$ cat config.mk
export PLATFORM = ihp-sg13g2
export DESIGN_NAME = pc_sequencer
export DESIGN_NICKNAME = d
export VERILOG_FILES = /design/src/rtl/pc_sequencer_pkg.sv /design/src/rtl/pc_target_calc.sv /design/src/rtl/pc_sequencer.sv
export SDC_FILE = /design/constraint.sdc
export NUM_CORES = 1
export LEC_CHECK = 0
export BUFFER_PORTS_ARGS = -buffer_cell sg13g2_buf_4
export CAP_MARGIN = 20
export CORE_ASPECT_RATIO = 1.25
export CORE_MARGIN = 22
export CORE_UTILIZATION = 25
export DETAILED_ROUTE_END_ITERATION = 16
export HOLD_SLACK_MARGIN = 0.08
export PLACE_DENSITY_LB_ADDON = 0.1
export SYNTH_ARGS = -nofsm -noshare
export SYNTH_HDL_FRONTEND = slang
export SYNTH_SLANG_ARGS = --single-unit
$ cat constraint.sdc
create_clock -name clk -period 5.98 [get_ports clk]
set_input_delay 1.794 -clock clk [delete_from_list [all_inputs] [get_ports clk]]
set_output_delay 1.794 -clock clk [all_outputs]
set_load 0.1 [all_outputs]
$ cat src/rtl/pc_sequencer_pkg.sv
// Shared definitions for the fetch PC sequencer: redirect op codes,
// FSM state encoding and the default reset and exception addresses.
package pc_sequencer_pkg;

  // Redirect request kinds issued by the D stage
  typedef enum logic [1:0] {
    REDIR_BR  = 2'b00,  // conditional branch, PC-relative
    REDIR_J   = 2'b01,  // j / jal, region-absolute
    REDIR_JR  = 2'b10,  // jr / jalr, register target
    REDIR_RSV = 2'b11   // reserved, never redirects
  } redir_op_e;

  // Sequencer states; pend and flush are decoded directly from these
  typedef enum logic [1:0] {
    ST_RUN   = 2'b00,   // normal fetch, no buffered redirect
    ST_HOLD  = 2'b01,   // redirect buffered while stalled
    ST_FLUSH = 2'b10    // one cycle after exception entry or eret
  } seq_state_e;

  localparam logic [31:0] RESET_PC = 32'h0000_3000;
  localparam logic [31:0] EXC_VEC  = 32'h0000_4180;

endpackage

$ cat src/rtl/pc_target_calc.sv
// Combinational redirect target computation. All arithmetic wraps
// modulo 2^32, and the low two bits are passed through untouched so a
// misaligned target reaches fetch and faults there.
module pc_target_calc (
  input  logic [1:0]  redir_op,
  input  logic [31:0] redir_pc,
  input  logic [25:0] imm26,
  input  logic [31:0] ra,
  output logic [31:0] target,
  output logic        target_vld
);
  import pc_sequencer_pkg::*;

  // Select the target for the requested transfer kind
  always_comb begin
    // NOTE: every output gets a default first so no path leaves it unassigned,
    // which would otherwise infer a latch.
    target     = '0;
    target_vld = 1'b0;
    case (redir_op)
      REDIR_BR: begin
        target     = redir_pc + 32'd4 + {{14{imm26[15]}}, imm26[15:0], 2'b00};
        target_vld = 1'b1;
      end
      REDIR_J: begin
        target     = {redir_pc[31:28], imm26, 2'b00};
        target_vld = 1'b1;
      end
      REDIR_JR: begin
        target     = ra;
        target_vld = 1'b1;
      end
      default: begin
        target     = '0;
        target_vld = 1'b0;
      end
    endcase
  end

endmodule

$ cat src/rtl/pc_sequencer.sv
// Fetch PC owner. Applies exception entry, eret return, stall hold,
// buffered and direct redirects, and sequential fetch in strict priority.
// pc, epc and the state register are the only state; pend and flush are
// decoded from the state flop, so no input reaches them combinationally.
module pc_sequencer #(
  parameter logic [31:0] RESET_PC = pc_sequencer_pkg::RESET_PC,
  parameter logic [31:0] EXC_VEC  = pc_sequencer_pkg::EXC_VEC
) (
  input  logic        clk,
  input  logic        reset,
  input  logic        stall,
  input  logic        redir_vld,
  input  logic [1:0]  redir_op,
  input  logic [31:0] redir_pc,
  input  logic [25:0] imm26,
  input  logic [31:0] ra,
  input  logic        exc_req,
  input  logic [31:0] exc_pc,
  input  logic        exc_bd,
  input  logic        eret_req,
  output logic [31:0] pc,
  output logic [31:0] pc4,
  output logic        flush,
  output logic [31:0] epc,
  output logic        pend
);
  import pc_sequencer_pkg::*;

  seq_state_e  state;
  logic [31:0] pend_pc;
  logic [31:0] target;
  logic        target_vld;

  pc_target_calc u_target (
    .redir_op   (redir_op),
    .redir_pc   (redir_pc),
    .imm26      (imm26),
    .ra         (ra),
    .target     (target),
    .target_vld (target_vld)
  );

  assign pc4   = pc + 32'd4;
  assign pend  = (state == ST_HOLD);
  assign flush = (state == ST_FLUSH);

  // Sequencer FSM and PC/EPC/buffer registers with the full update priority
  always_ff @(posedge clk) begin
    // NOTE: sequential state uses non-blocking assignments so every register
    // samples the pre-edge values and evaluation order does not matter.
    if (!reset) begin
      state   <= ST_RUN;
      pc      <= RESET_PC;
      epc     <= '0;
      pend_pc <= '0;
    end else if (exc_req) begin
      pc    <= EXC_VEC;
      epc   <= exc_bd ? (exc_pc - 32'd4) : exc_pc;
      state <= ST_FLUSH;
    end else if (eret_req) begin
      pc    <= epc;
      state <= ST_FLUSH;
    end else if (stall) begin
      // pc holds; only the first redirect seen during a stall is kept
      if (redir_vld && target_vld && !pend) begin
        pend_pc <= target;
        state   <= ST_HOLD;
      end else if (!pend) begin
        state <= ST_RUN;
      end
    end else if (pend) begin
      // Buffered redirect wins over anything arriving this cycle
      pc    <= pend_pc;
      state <= ST_RUN;
    end else if (redir_vld && target_vld) begin
      pc    <= target;
      state <= ST_RUN;
    end else begin
      pc    <= pc + 32'd4;
      state <= ST_RUN;
    end
  end

endmodule

* Word-level counts from Yosys, hierarchy flattened
Cells that the tools add are included.
** Word-level totals
- Bits in writable memories :: 0
- Output and inout bits :: 98
- Word-level logic and storage cells :: 43
- Bits in read-only memories :: 0
- Flip-flop bits (word level) :: 98
- Input port bits :: 131
- Latch bits :: 0
- Memories kept :: 0
** Operators by class
- Bitwise operators :: 4
- Equal/unequal tests :: 8
- Order comparisons :: 0
- Shifts and indexed selects :: 0
- Multipliers :: 0
- Muxes and demuxes :: 13
- Reduce and logical (&&, ||, !) cells :: 8
- Add/sub/neg operators :: 4
- Divide/modulo/power cells :: 0
** Operator list (count)
- 2-to-1 mux 32 bit :: 5
- case mux 32 bit (3 select lines) :: 1
- adder 32 x 3 -> 32 bit (second input constant) :: 2
- adder 32 bit :: 1
- subtractor 32 x 3 -> 32 bit (second input constant) :: 1
- 2-to-1 mux 15 bit :: 1
- 2-to-1 mux 2 bit :: 5
- != test 5 x 4 -> 1 bit (second input constant) :: 1
- == test 2 x 1 -> 1 bit (second input constant) :: 2
- == test 2 bit (second input constant) :: 2
- != test 2 x 1 -> 1 bit (second input constant) :: 2
- NOT 1 bit :: 4
- AND reduction 4 bit :: 1
- OR reduction 4 bit :: 1
- != test 3 x 1 -> 1 bit (second input constant) :: 1
- OR reduction 3 bit :: 1
- logical AND 1 bit :: 2
- logical NOT 2 bit :: 1
- OR reduction 2 bit :: 1
- logical NOT 1 bit :: 1
- 2-to-1 mux 1 bit :: 1

* Longest topological paths before layout
Gate-level depths: netlist of the first run.
- Depth after elaboration :: 9
- Gate-level depth with buffers :: 14
- Gate-level depth less buffers :: 10

* Cells and area by module
A second synthesis of the first run with hierarchy kept.
** Second synthesis, totals
- Cell total of the unflattened synthesis :: 1231
- Area, all modules :: 16219.0 um^2
** By module, submodules not included
- pc_sequencer :: area an instance 11584.3 um^2, instances 1, cells an instance 772, seq. area each 4800.9 um^2
- pc_target_calc :: area an instance 4634.7 um^2, instances 1, cells an instance 459, seq. area each 0.0 um^2

* Worst setup path after synthesis of the first run
Ideal clock, no wire load.
- Path kind :: register to output
- Start :: register pc[2]
- End :: output pc4[31]
- Data arrival time :: 2.496 ns
- Stages on the path, launching flop included :: 10
- Path slack :: 1.690 ns
- Cell sequence :: dfrbpq_1 -> buf_8 -> nand4_1 -> nor4_2 -> nand4_1 -> buf_2 -> nor4_2 -> and2_1 -> nand4_1 -> xnor2_1
** Between the ends
- Word-level cells in the longest chain between the ends :: 1
** RTL lines
- start: declaration :: RTL line pc_sequencer.sv:21 : output logic [31:0] pc,
- start signal: assignment :: RTL line pc_sequencer.sv:61 : pc <= epc;
- start signal: assignment :: RTL line pc_sequencer.sv:73 : pc <= pend_pc;
- start signal: assignment :: RTL line pc_sequencer.sv:76 : pc <= target;
- adder 32 x 3 -> 32 bit :: RTL line pc_sequencer.sv:43 : assign pc4 = pc + 32'd4;
- end: declaration :: RTL line pc_sequencer.sv:22 : output logic [31:0] pc4,
No other way between the ends.

* Final worst setup path of the first run
Ends and elaborated chain as after synthesis.

==> results of run 1 <==
==> registers in the layout (all words and copies together) (netlist names) <==
| signal | cells |
|---|---|
| pend_pc | 32 |
| state | 2 |
| epc | 32 |
| pc | 32 |
==> final timing paths <==
check | startpoint | endpoint | slack (ps) | cells past startpoint
max | pc[2] | pc4[31] | 1390 | 8
min | pend_pc[0] | pend_pc[0] | 310 | 2
max reg2reg | pc[2] | pc[31] | 3250 | 10
min reg2reg | pend_pc[0] | pend_pc[0] | 310 | 2
==> per-stage QoR <==
step | cell area (um2) | hold WS, ps
after floorplan | 16340 | 282.8
after global placement | 19500 | 296.6
after detailed placement | 19500 | 296.5
after CTS | 20320 | 305.1
after global routing | 20320 | 320.5
final | 20320 | 305.1
==> cell usage after synthesis, types with 20 or more instances <==
library cell	count	share of area [%]
a21o_1	20	1.6
a21oi_1	106	6.2
a221oi_1	28	2.6
a22oi_1	35	2.4
and2_1	45	2.6
buf_1	107	5.0
dfrbpq_1	98	31
inv_1	53	1.8
mux2_1	26	3.0
nand2_1	87	4.0
nand2b_1	24	1.4
nand3_1	38	2.2
nor2_1	102	4.7
nor2b_1	25	1.5
nor3_1	69	4.0
o21ai_1	169	9.8
xnor2_1	51	4.7
xor2_1	36	3.3
==> cell families (layout without fill, tap and decap cells) <==
group	Yosys count	in the layout	synth area share [%]
xor+xnor	87	87	8.079
buf+inv	164	406	7.173
compound gates	359	359	22.71
simple gates	490	490	28.26
flops	98	98	30.71
mux	26	26	3.018
other cells	1	98	0.04643
==> area by class of cell <==
type	count	share of cell area, %
multi-input cells	962	47.75
flip-flops and latches	98	23.62
repair buffers	322	19.64
clock buffers	17	3.687
tie cells	98	3.500
inverters	53	1.420
clock inverters	14	0.3750
==> power groups by stage <==
stage,Sequential [W],Clock [W],Combinational (W)
after detailed placement,0.000950,0,0.000466
after floorplan,0.00102,0,0.000224
after global placement,0.000949,0,0.000466
final,0.000941,0.000631,0.000464
after CTS,0.000941,0.000645,0.000468
after global routing,0.000944,0.000667,0.000504
==> cell usage in the layout (no fill, tap or decap), types with 51 or more instances in the layout <==
| cell type | count |
|---|---|
| nor3_1 | 69 |
| dfrbpq_1 | 98 |
| buf_4 | 228 |
| tiehi | 98 |
| buf_1 | 94 |
| a21oi_1 | 106 |
| xnor2_1 | 51 |
| nand2_1 | 87 |
| inv_1 | 67 |
| o21ai_1 | 169 |
| nor2_1 | 102 |
==> critical path, delay by kind of cell (launching register included) <==
family / cells / cell delay, ps
xor+xnor: 1 / 210
buf+inv: 1 / 230
flops: 1 / 260
simple gates: 6 / 1800
==> routing by layer <==
layer,up-vias,part of all wire [%]
Metal1,4918,-
Metal2,4413,50
Metal3,127,49
Metal4,0,1.7
Metal5,-,0
==> reports/metrics.csv, run 1 <==
metric,value,unit
finalCriticalPeriod,4594,ps
hp-class,reg -> reg,
wl_metal3,25.19,mm
p_leak,2660,nW
ant_nets,0,
synth.avg_cell_area,12.76,um2
ys_seq_area_share,30.71,%
cp_common_cell,nand4_1,
clk_pin_slew_worst_paths,30,ps
syn_inst,1225,
worstMarginPinSlew,674.1,ps
route.detailed.drc,0,
antenna_found_initial,0,
final_core_util,32.99,%
nNetsFinal,1683,
p_sw_share,26.69,%
top_usage_layer,Metal2,
num_antenna_cells,0,
grt_max_degree,17,
intPower,0.001489,W
drv_fanout,1,
use_metal3,13.39,%
fmax,0.2177,GHz
routedWlPerCell,33.09,um
multi_input_area,9703,um2
gp_congestion,0.5450,
regArea,4801,um2
cts_setup_buffers,0,
rsz0062_at_grt,no,
cap_violations,0,
portBuffers,228,
drt-metal2-wl,25.68,mm
p_switching,0.0005432,W
outcome,"complete, but fails checks",
pwr-share-seq,46.2,%
grt_use_metal4,0.08599,%
clockPowerShare,31.0,%
fillCellCount,4244,
clock_sinks,98,
metal2_usage,18.26,%
slowest_stage,nor4_2,
fp.dieW,267.7,um
stdcell_count,1564,
synthDistinctLibCells,35,
tns,0,ps
grtUsageTotal,7.804,%
drv_slew,0,
grt_overflow,0,
wl_metal4,882,um
vias_per_cell,6.047,
fp.coreArea,61590,um2
ys_ff_latch,98,
die_h,323.6,um
vias,9458,
clock_skew,2.454,ps
finalWorstSetupSlack,1386,ps
ir_drop,0.003364,V
setup_viol,0,
syn_area,15630,um2
arrival,2800,ps
h-tree-depth,4,
cp.required,4190,ps
cts_tree,built,
post-route-period-util,76.82,%
power.density,100.1,nW/um2
cts_buffer_depth,2,
die_area,86610,um2
core.rowCount,73,
pwr-share-comb,22.8,%
drt-total-wl,51.76,mm
drt_iter0_drc,468,
ctsRootBufferMaster,buf_8,
dpl.hpwl,43.81,mm
grt_pass1_wl,74.97,mm
placed_cells,1533,
hold_viol_final,0,
layout-drive-gt1-share,16.30,%
io_pins,229,
violations,max-fanout violations,
cts_made_buffers,17,
clk_latency,300,ps
synth_ff_type,dfrbpq_1,
dr.pass1.iters,5,
dpl_worst_slack,1666,ps
maxSlewHeadroom,73.12,%
criticalPathCategory,reg -> out,
n_tap_cell,0,
cp-start-kind,flip-flop,
end_kind,primary output,
hold_buffers,0,
crit_path_cell_trace,"nand4_1, nor4_2, nand4_1, nor4_2, and2_1, nand4_1, xnor2_1, buf_4",
start_util,25.38,%
cts_resized,0,
yosys_warnings,1,
grt_pass1_vias,9854,
cp_max_fo,7,
power,0.002035,W
area_growth,29.99,%
slowest_delay,490,ps
No activity file was read; power rests on OpenSTA's default activity.
==> run 2: changes to the inputs <==
- ABC_AREA: default -> 1
- clock period: 5.98 -> 4.57 ns (I/O delays scaled with it)
==> reports/metrics.csv, run 2 <==
metric,value,unit
p_sw_share,25.84,%
antenna_found_initial,0,
yosysTopAreaCellShare,35.00,%
clk_pin_slew_worst_paths,30,ps
multi_input_area,7606,um2
hold_viol_final,0,
p_leak,2320,nW
path_buf_inv,33,
r2r-start,pc[2],
synthDistinctLibCells,36,
finalWorstSetupSlack,111.9,ps
drv_slew,0,
grt_pass1_vias,8471,
worstMarginPinSlew,349.8,ps
synth_area_leaders,"dfrbpq_1 35%, a21oi_1 8.2%, o21ai_1 8.2%, nor2_1 5.8%, xnor2_1 5.6%",
vias_per_cell,5.586,
hp-class,reg -> reg,
cts_buffer_depth,2,
dpl_worst_slack,335.9,ps
grt_pass1_wl,61.91,mm
finalCriticalPeriod,4458,ps
critPathTopFamily,buffers and inverters,
grt_overflow,0,
ys_seq_area_share,35.00,%
die_area,77560,um2
regToRegEndpoint,pc[4],
portBuffers,228,
critical_path_cell_count,35,
regArea,4806,um2
ctsRootBufferMaster,buf_8,
end_kind,primary output,
io_pins,229,
vias,8289,
routedWlPerCell,29.25,um
fp.dieW,253.5,um
area_growth,37.37,%
tns,0,ps
cp_max_fo,4,
synth_common_cells,"124 x a21oi_1, 124 x o21ai_1, 113 x inv_1, 109 x nor2_1, 98 x dfrbpq_1",
clock_skew,7.431,ps
syn_area,13720,um2
cap_violations,0,
pwr-share-comb,21.3,%
final_core_util,34.53,%
intPower,0.001928,W
outcome,"complete, but fails checks",
critPathLaunch,pc[2],
die_h,305.9,um
nNetsFinal,1603,
ff2ff_path_depth,37,
fmax,0.2243,GHz
dr.pass1.iters,4,
slowest_delay,200,ps
arrival,3090,ps
ys_ff_latch,98,
placed_area,17590,um2
ant_nets,0,
start_util,25.14,%
final_cell_mix,"224 x buf_4, 127 x inv_1, 124 x o21ai_1, 124 x a21oi_1, 122 x buf_1",
clockPowerShare,31.5,%
grtUsageTotal,7.221,%
wl_metal3,20.47,mm
clock_sinks,98,
drt-metal2-wl,22.07,mm
fp.coreArea,54580,um2
fillCellCount,3714,
dpl.hpwl,36.85,mm
num_antenna_cells,0,
drt_iter0_drc,362,
p_switching,0.0006726,W
slowest_stage,dfrbpq_2,
criticalPathCategory,reg -> out,
route.detailed.drc,0,
synth_top_area_cell,dfrbpq_1,
ir_drop,0.007317,V
top_regs,"epc x32, pc x32, pend_pc x32",
core.rowCount,69,
final_common_cell,buf_4,
cp_common_cell,buf_1,
wl_metal4,848,um
design_area,18850,um2
gp_congestion,0.5434,
synth_ff_type,dfrbpq_1,
rsz0062_at_grt,yes,
cts_tree,built,
yosys_warnings,1,
syn_inst,1057,
power.density,138.1,nW/um2
drv_fanout,1,
violations,max-fanout violations,
clk_latency,310,ps
cts_made_buffers,17,
synth.avg_cell_area,12.98,um2
pwr-share-seq,47.2,%
post-route-period-util,97.55,%
grt_max_degree,17,
cp-start-kind,flip-flop,
layout-drive-gt1-share,20.42,%
worst_hold_slack,310.6,ps
maxSlewHeadroom,86.05,%
cp.required,3200,ps
top_layer,Metal5,
n_tap_cell,0,
r2r_slack,1450,ps
setup_viol,0,
h-tree-depth,4,
drt-total-wl,43.40,mm
worstSetupEndpoint,pc4[4],
run 2: changes by cell type after synthesis, moves of 14 or more:
cell | previous run | this run
a22oi_1 | 35 | 56
or2_1 | 14 | 0
a21oi_1 | 106 | 124
nand2_2 | 0 | 28
inv_1 | 53 | 113
nor3_1 | 69 | 13
buf_1 | 107 | 34
buf_8 | 1 | 16
a21o_1 | 20 | 2
and2_1 | 45 | 7
mux2_1 | 26 | 0
nand4_1 | 18 | 2
o21ai_1 | 169 | 124
run 2: routing by layer:
| metal | vias to the layer above | global-route usage, % |
|---|---|---|
| Metal1 | 4393 | - |
| Metal2 | 3770 | 17.12 |
| Metal3 | 120 | 12.26 |
| Metal4 | 6 | 0 |
| Metal5 | - | 0 |
run 2: stage by stage:
step | instances | total power [W]
6_report | 1484 | 0.002603
5_1_grt | 1484 | 0.002712
4_1_cts | 1429 | 0.002629
3_5_place_dp | 1398 | 0.001797
3_3_place_gp | 1398 | 0.001798
2_1_floorplan | 1154 | 0.001597
run 2: worst min-delay path: cells and delay by family (launching register included):
family | cells | cell delay [ps]
flops | 1 | 180
compound gates | 1 | 40
simple gates | 1 | 50
run 2: worst min-delay path by stage:
| stage | startpoint | end | depth (start not counted) |
|---|---|---|---|
| after floorplan | pend_pc[31] | pend_pc[31] | 2 |
| after global placement | pend_pc[31] | pend_pc[31] | 2 |
| after detailed placement | pend_pc[31] | pend_pc[31] | 2 |
| after CTS | pend_pc[31] | pend_pc[31] | 2 |
| after global routing | pend_pc[31] | pend_pc[31] | 2 |
| final | pend_pc[31] | pend_pc[31] | 2 |
run 2: power by group through the flow:
stage | clock network, W | logic, W | registers, W
final | 0.000820 | 0.000554 | 0.00123
after global routing | 0.000874 | 0.000605 | 0.00123
after CTS | 0.000840 | 0.000559 | 0.00123
after detailed placement | 0 | 0.000556 | 0.00124
after global placement | 0 | 0.000557 | 0.00124
after floorplan | 0 | 0.000264 | 0.00133
run 2: area by class of cell:
cell class | instances | share of cell area (%)
tie | 98 | 3.774
multi-input combinational | 788 | 40.35
inverter | 118 | 3.494
clock buffer | 17 | 3.976
clock inverter | 14 | 0.4043
timing repair buffer | 351 | 22.50
sequential | 98 | 25.50
run 2: logic make-up (layout without fill, tap and decap cells):
logic type             count (synthesis)  in the layout  synth area share [%]
flip-flops                            98             98                 35.00
XOR/XNOR                              77             77                 8.147
AND/OR/NAND/NOR                      389            389                 24.57
other                                  1             98               0.05290
buffers and inverters                170            500                 9.523
AO/OA/AOI/OAI                        322            322                 22.71
run 2: repair_timing:
action / CTS / global route
pin swaps: 0 / 8
gates resized for setup: 1 / 3
setup buffers: 0 / 55
setup endpoints to repair: 1 / 4
hold buffers: 0 / 0
==> run 3: changes to the inputs <==
--- a/config.mk
+++ b/config.mk
@@ -10,5 +10,5 @@
 export CAP_MARGIN = 20
 export CORE_ASPECT_RATIO = 1.25
-export CORE_MARGIN = 22
+export CORE_MARGIN = 25
 export CORE_UTILIZATION = 25
 export DETAILED_ROUTE_END_ITERATION = 16
==> constraint.sdc (replaced) <==
create_clock -name clk -period 4.57 [get_ports clk]
set_input_delay 1.371 -clock clk [delete_from_list [all_inputs] [get_ports clk]]
set_output_delay 1.371 -clock clk [all_outputs]
set_load 0.005 [all_outputs]
==> reports/metrics.csv, run 3 (same netlist as run 2, synthesis figures left out) <==
metric,value,unit
r2r-start,pc[2],
cp.required,3200,ps
worst_hold_slack,314.1,ps
clk_pin_slew_worst_paths,30,ps
hp-class,reg -> reg,
finalCriticalPeriod,4299,ps
area_growth,35.29,%
tns,0,ps
io_pins,229,
top_regs,"epc x32, pc x32, pend_pc x32",
power.density,132.1,nW/um2
cap_violations,0,
multi_input_area,7606,um2
fp.coreArea,53670,um2
final_common_cell,buf_4,
clock_skew,5.822,ps
ctsRootBufferMaster,buf_8,
portBuffers,228,
cts_made_buffers,17,
maxSlewHeadroom,74.29,%
fillCellCount,3687,
cp_common_cell,nand2_2,
n_tap_cell,0,
ant_nets,0,
rsz0062_at_grt,no,
power,0.002453,W
placed_cells,1395,
drv_fanout,1,
setup_viol,0,
route.detailed.drc,0,
dr.pass1.iters,4,
ir_drop,0.003335,V
die_area,80950,um2
criticalPathCategory,reg -> out,
stdcell_count,1450,
regArea,4806,um2
num_antenna_cells,0,
slowest_stage,dfrbpq_2,
critPathLaunch,pc[2],
hold_viol_final,0,
cp-start-kind,flip-flop,
cp_max_fo,3,
r2r_slack,1580,ps
final_cell_mix,"228 x buf_4, 127 x inv_1, 124 x o21ai_1, 124 x a21oi_1, 109 x nor2_1",
outcome,"complete, but fails checks",
clock_sinks,98,
vias_per_cell,5.488,
grt_max_degree,17,
cts_buffer_depth,2,
routedWlPerCell,29.75,um
die_h,311.9,um
antenna_found_initial,0,
h-tree-depth,4,
grt_pass1_vias,8312,
clk_latency,310,ps
grt_overflow,0,
worstMarginPinSlew,644.7,ps
nNetsFinal,1569,
slowest_delay,190,ps
drt_iter0_drc,397,
min_from,pend_pc[16],
core.rowCount,68,
finalWorstSetupSlack,270.6,ps
end_kind,primary output,
post-route-period-util,94.08,%
dpl_worst_slack,375.2,ps
p_leak,2270,nW
gp_congestion,0.5264,
fmax,0.2326,GHz
drt-total-wl,43.14,mm
dpl.hpwl,37.43,mm
layout-drive-gt1-share,20.83,%
cts_tree,built,
violations,max-fanout violations,
grtUsageTotal,6.876,%
start_util,25.56,%
grt_pass1_wl,61.88,mm
drv_slew,0,
vias,7958,
arrival,2930,ps
fp.dieW,259.5,um
[run 3: cell types whose count changed in the layout (fill, tap and decap cells not counted), sizes merged]
cell / previous run / this run
buf: 368 / 334
[run 3: area by class of cell]
type,instances,area share (%)
flip-flops and latches,98,25.89
inverters,118,3.548
tie cells,98,3.831
clock inverters,14,0.4105
repair buffers,317,21.31
multi-input cells,788,40.97
clock buffers,17,4.037
[run 3: routing by layer]
layer   global-route usage [%]  wire [um]  share of wire, %  up-vias
Metal2                   16.04      21650                50     3551
Metal1                       -          -                 -     4320
Metal3                   11.85      20680                48       83
Metal5                       0          6             0.014        -
Metal4                       0        803               1.9        4
[run 3: timing repair]
| action | 4_1_cts | 5_1_grt |
|---|---|---|
| hold buffers | 0 | 0 |
| setup endpoints to repair | 0 | 4 |
| resized for setup | 0 | 3 |
| setup buffers | 0 | 24 |
| endpoints found under the hold margin | 0 | 0 |
[run 3: stage by stage]
stage / instance area, um2 / util (%)
5_1_grt: 18560 / 34.59
2_1_floorplan: 14420 / -
3_5_place_dp: 17560 / 32.71
4_1_cts: 18380 / 34.25
6_report: 18560 / 34.59
3_3_place_gp: 17560 / 32.71
[run 3: path summary, 6_finish.rpt]
check / end / cells after the start
hold reg to reg: pend_pc[16] / 2
setup / recovery: pc4[28] / 27
setup reg to reg: pc[31] / 32
hold / removal: pend_pc[16] / 2
[run 3: where the power goes]
part,internal [W],total (W),switching (W)
Clock,0.000534,0.000818,0.000282
Sequential,0.00121,0.00123,0.0000235
Combinational,0.000184,0.000406,0.000222
Total,0.00192,0.00245,0.000527
[run 3: worst max-delay path, delay by kind of cell, from the launching register on]
family | cells | cell delay (ps)
XOR/XNOR | 1 | 160
flip-flops | 1 | 190
buffers and inverters | 5 | 400
AND/OR/NAND/NOR | 21 | 1870
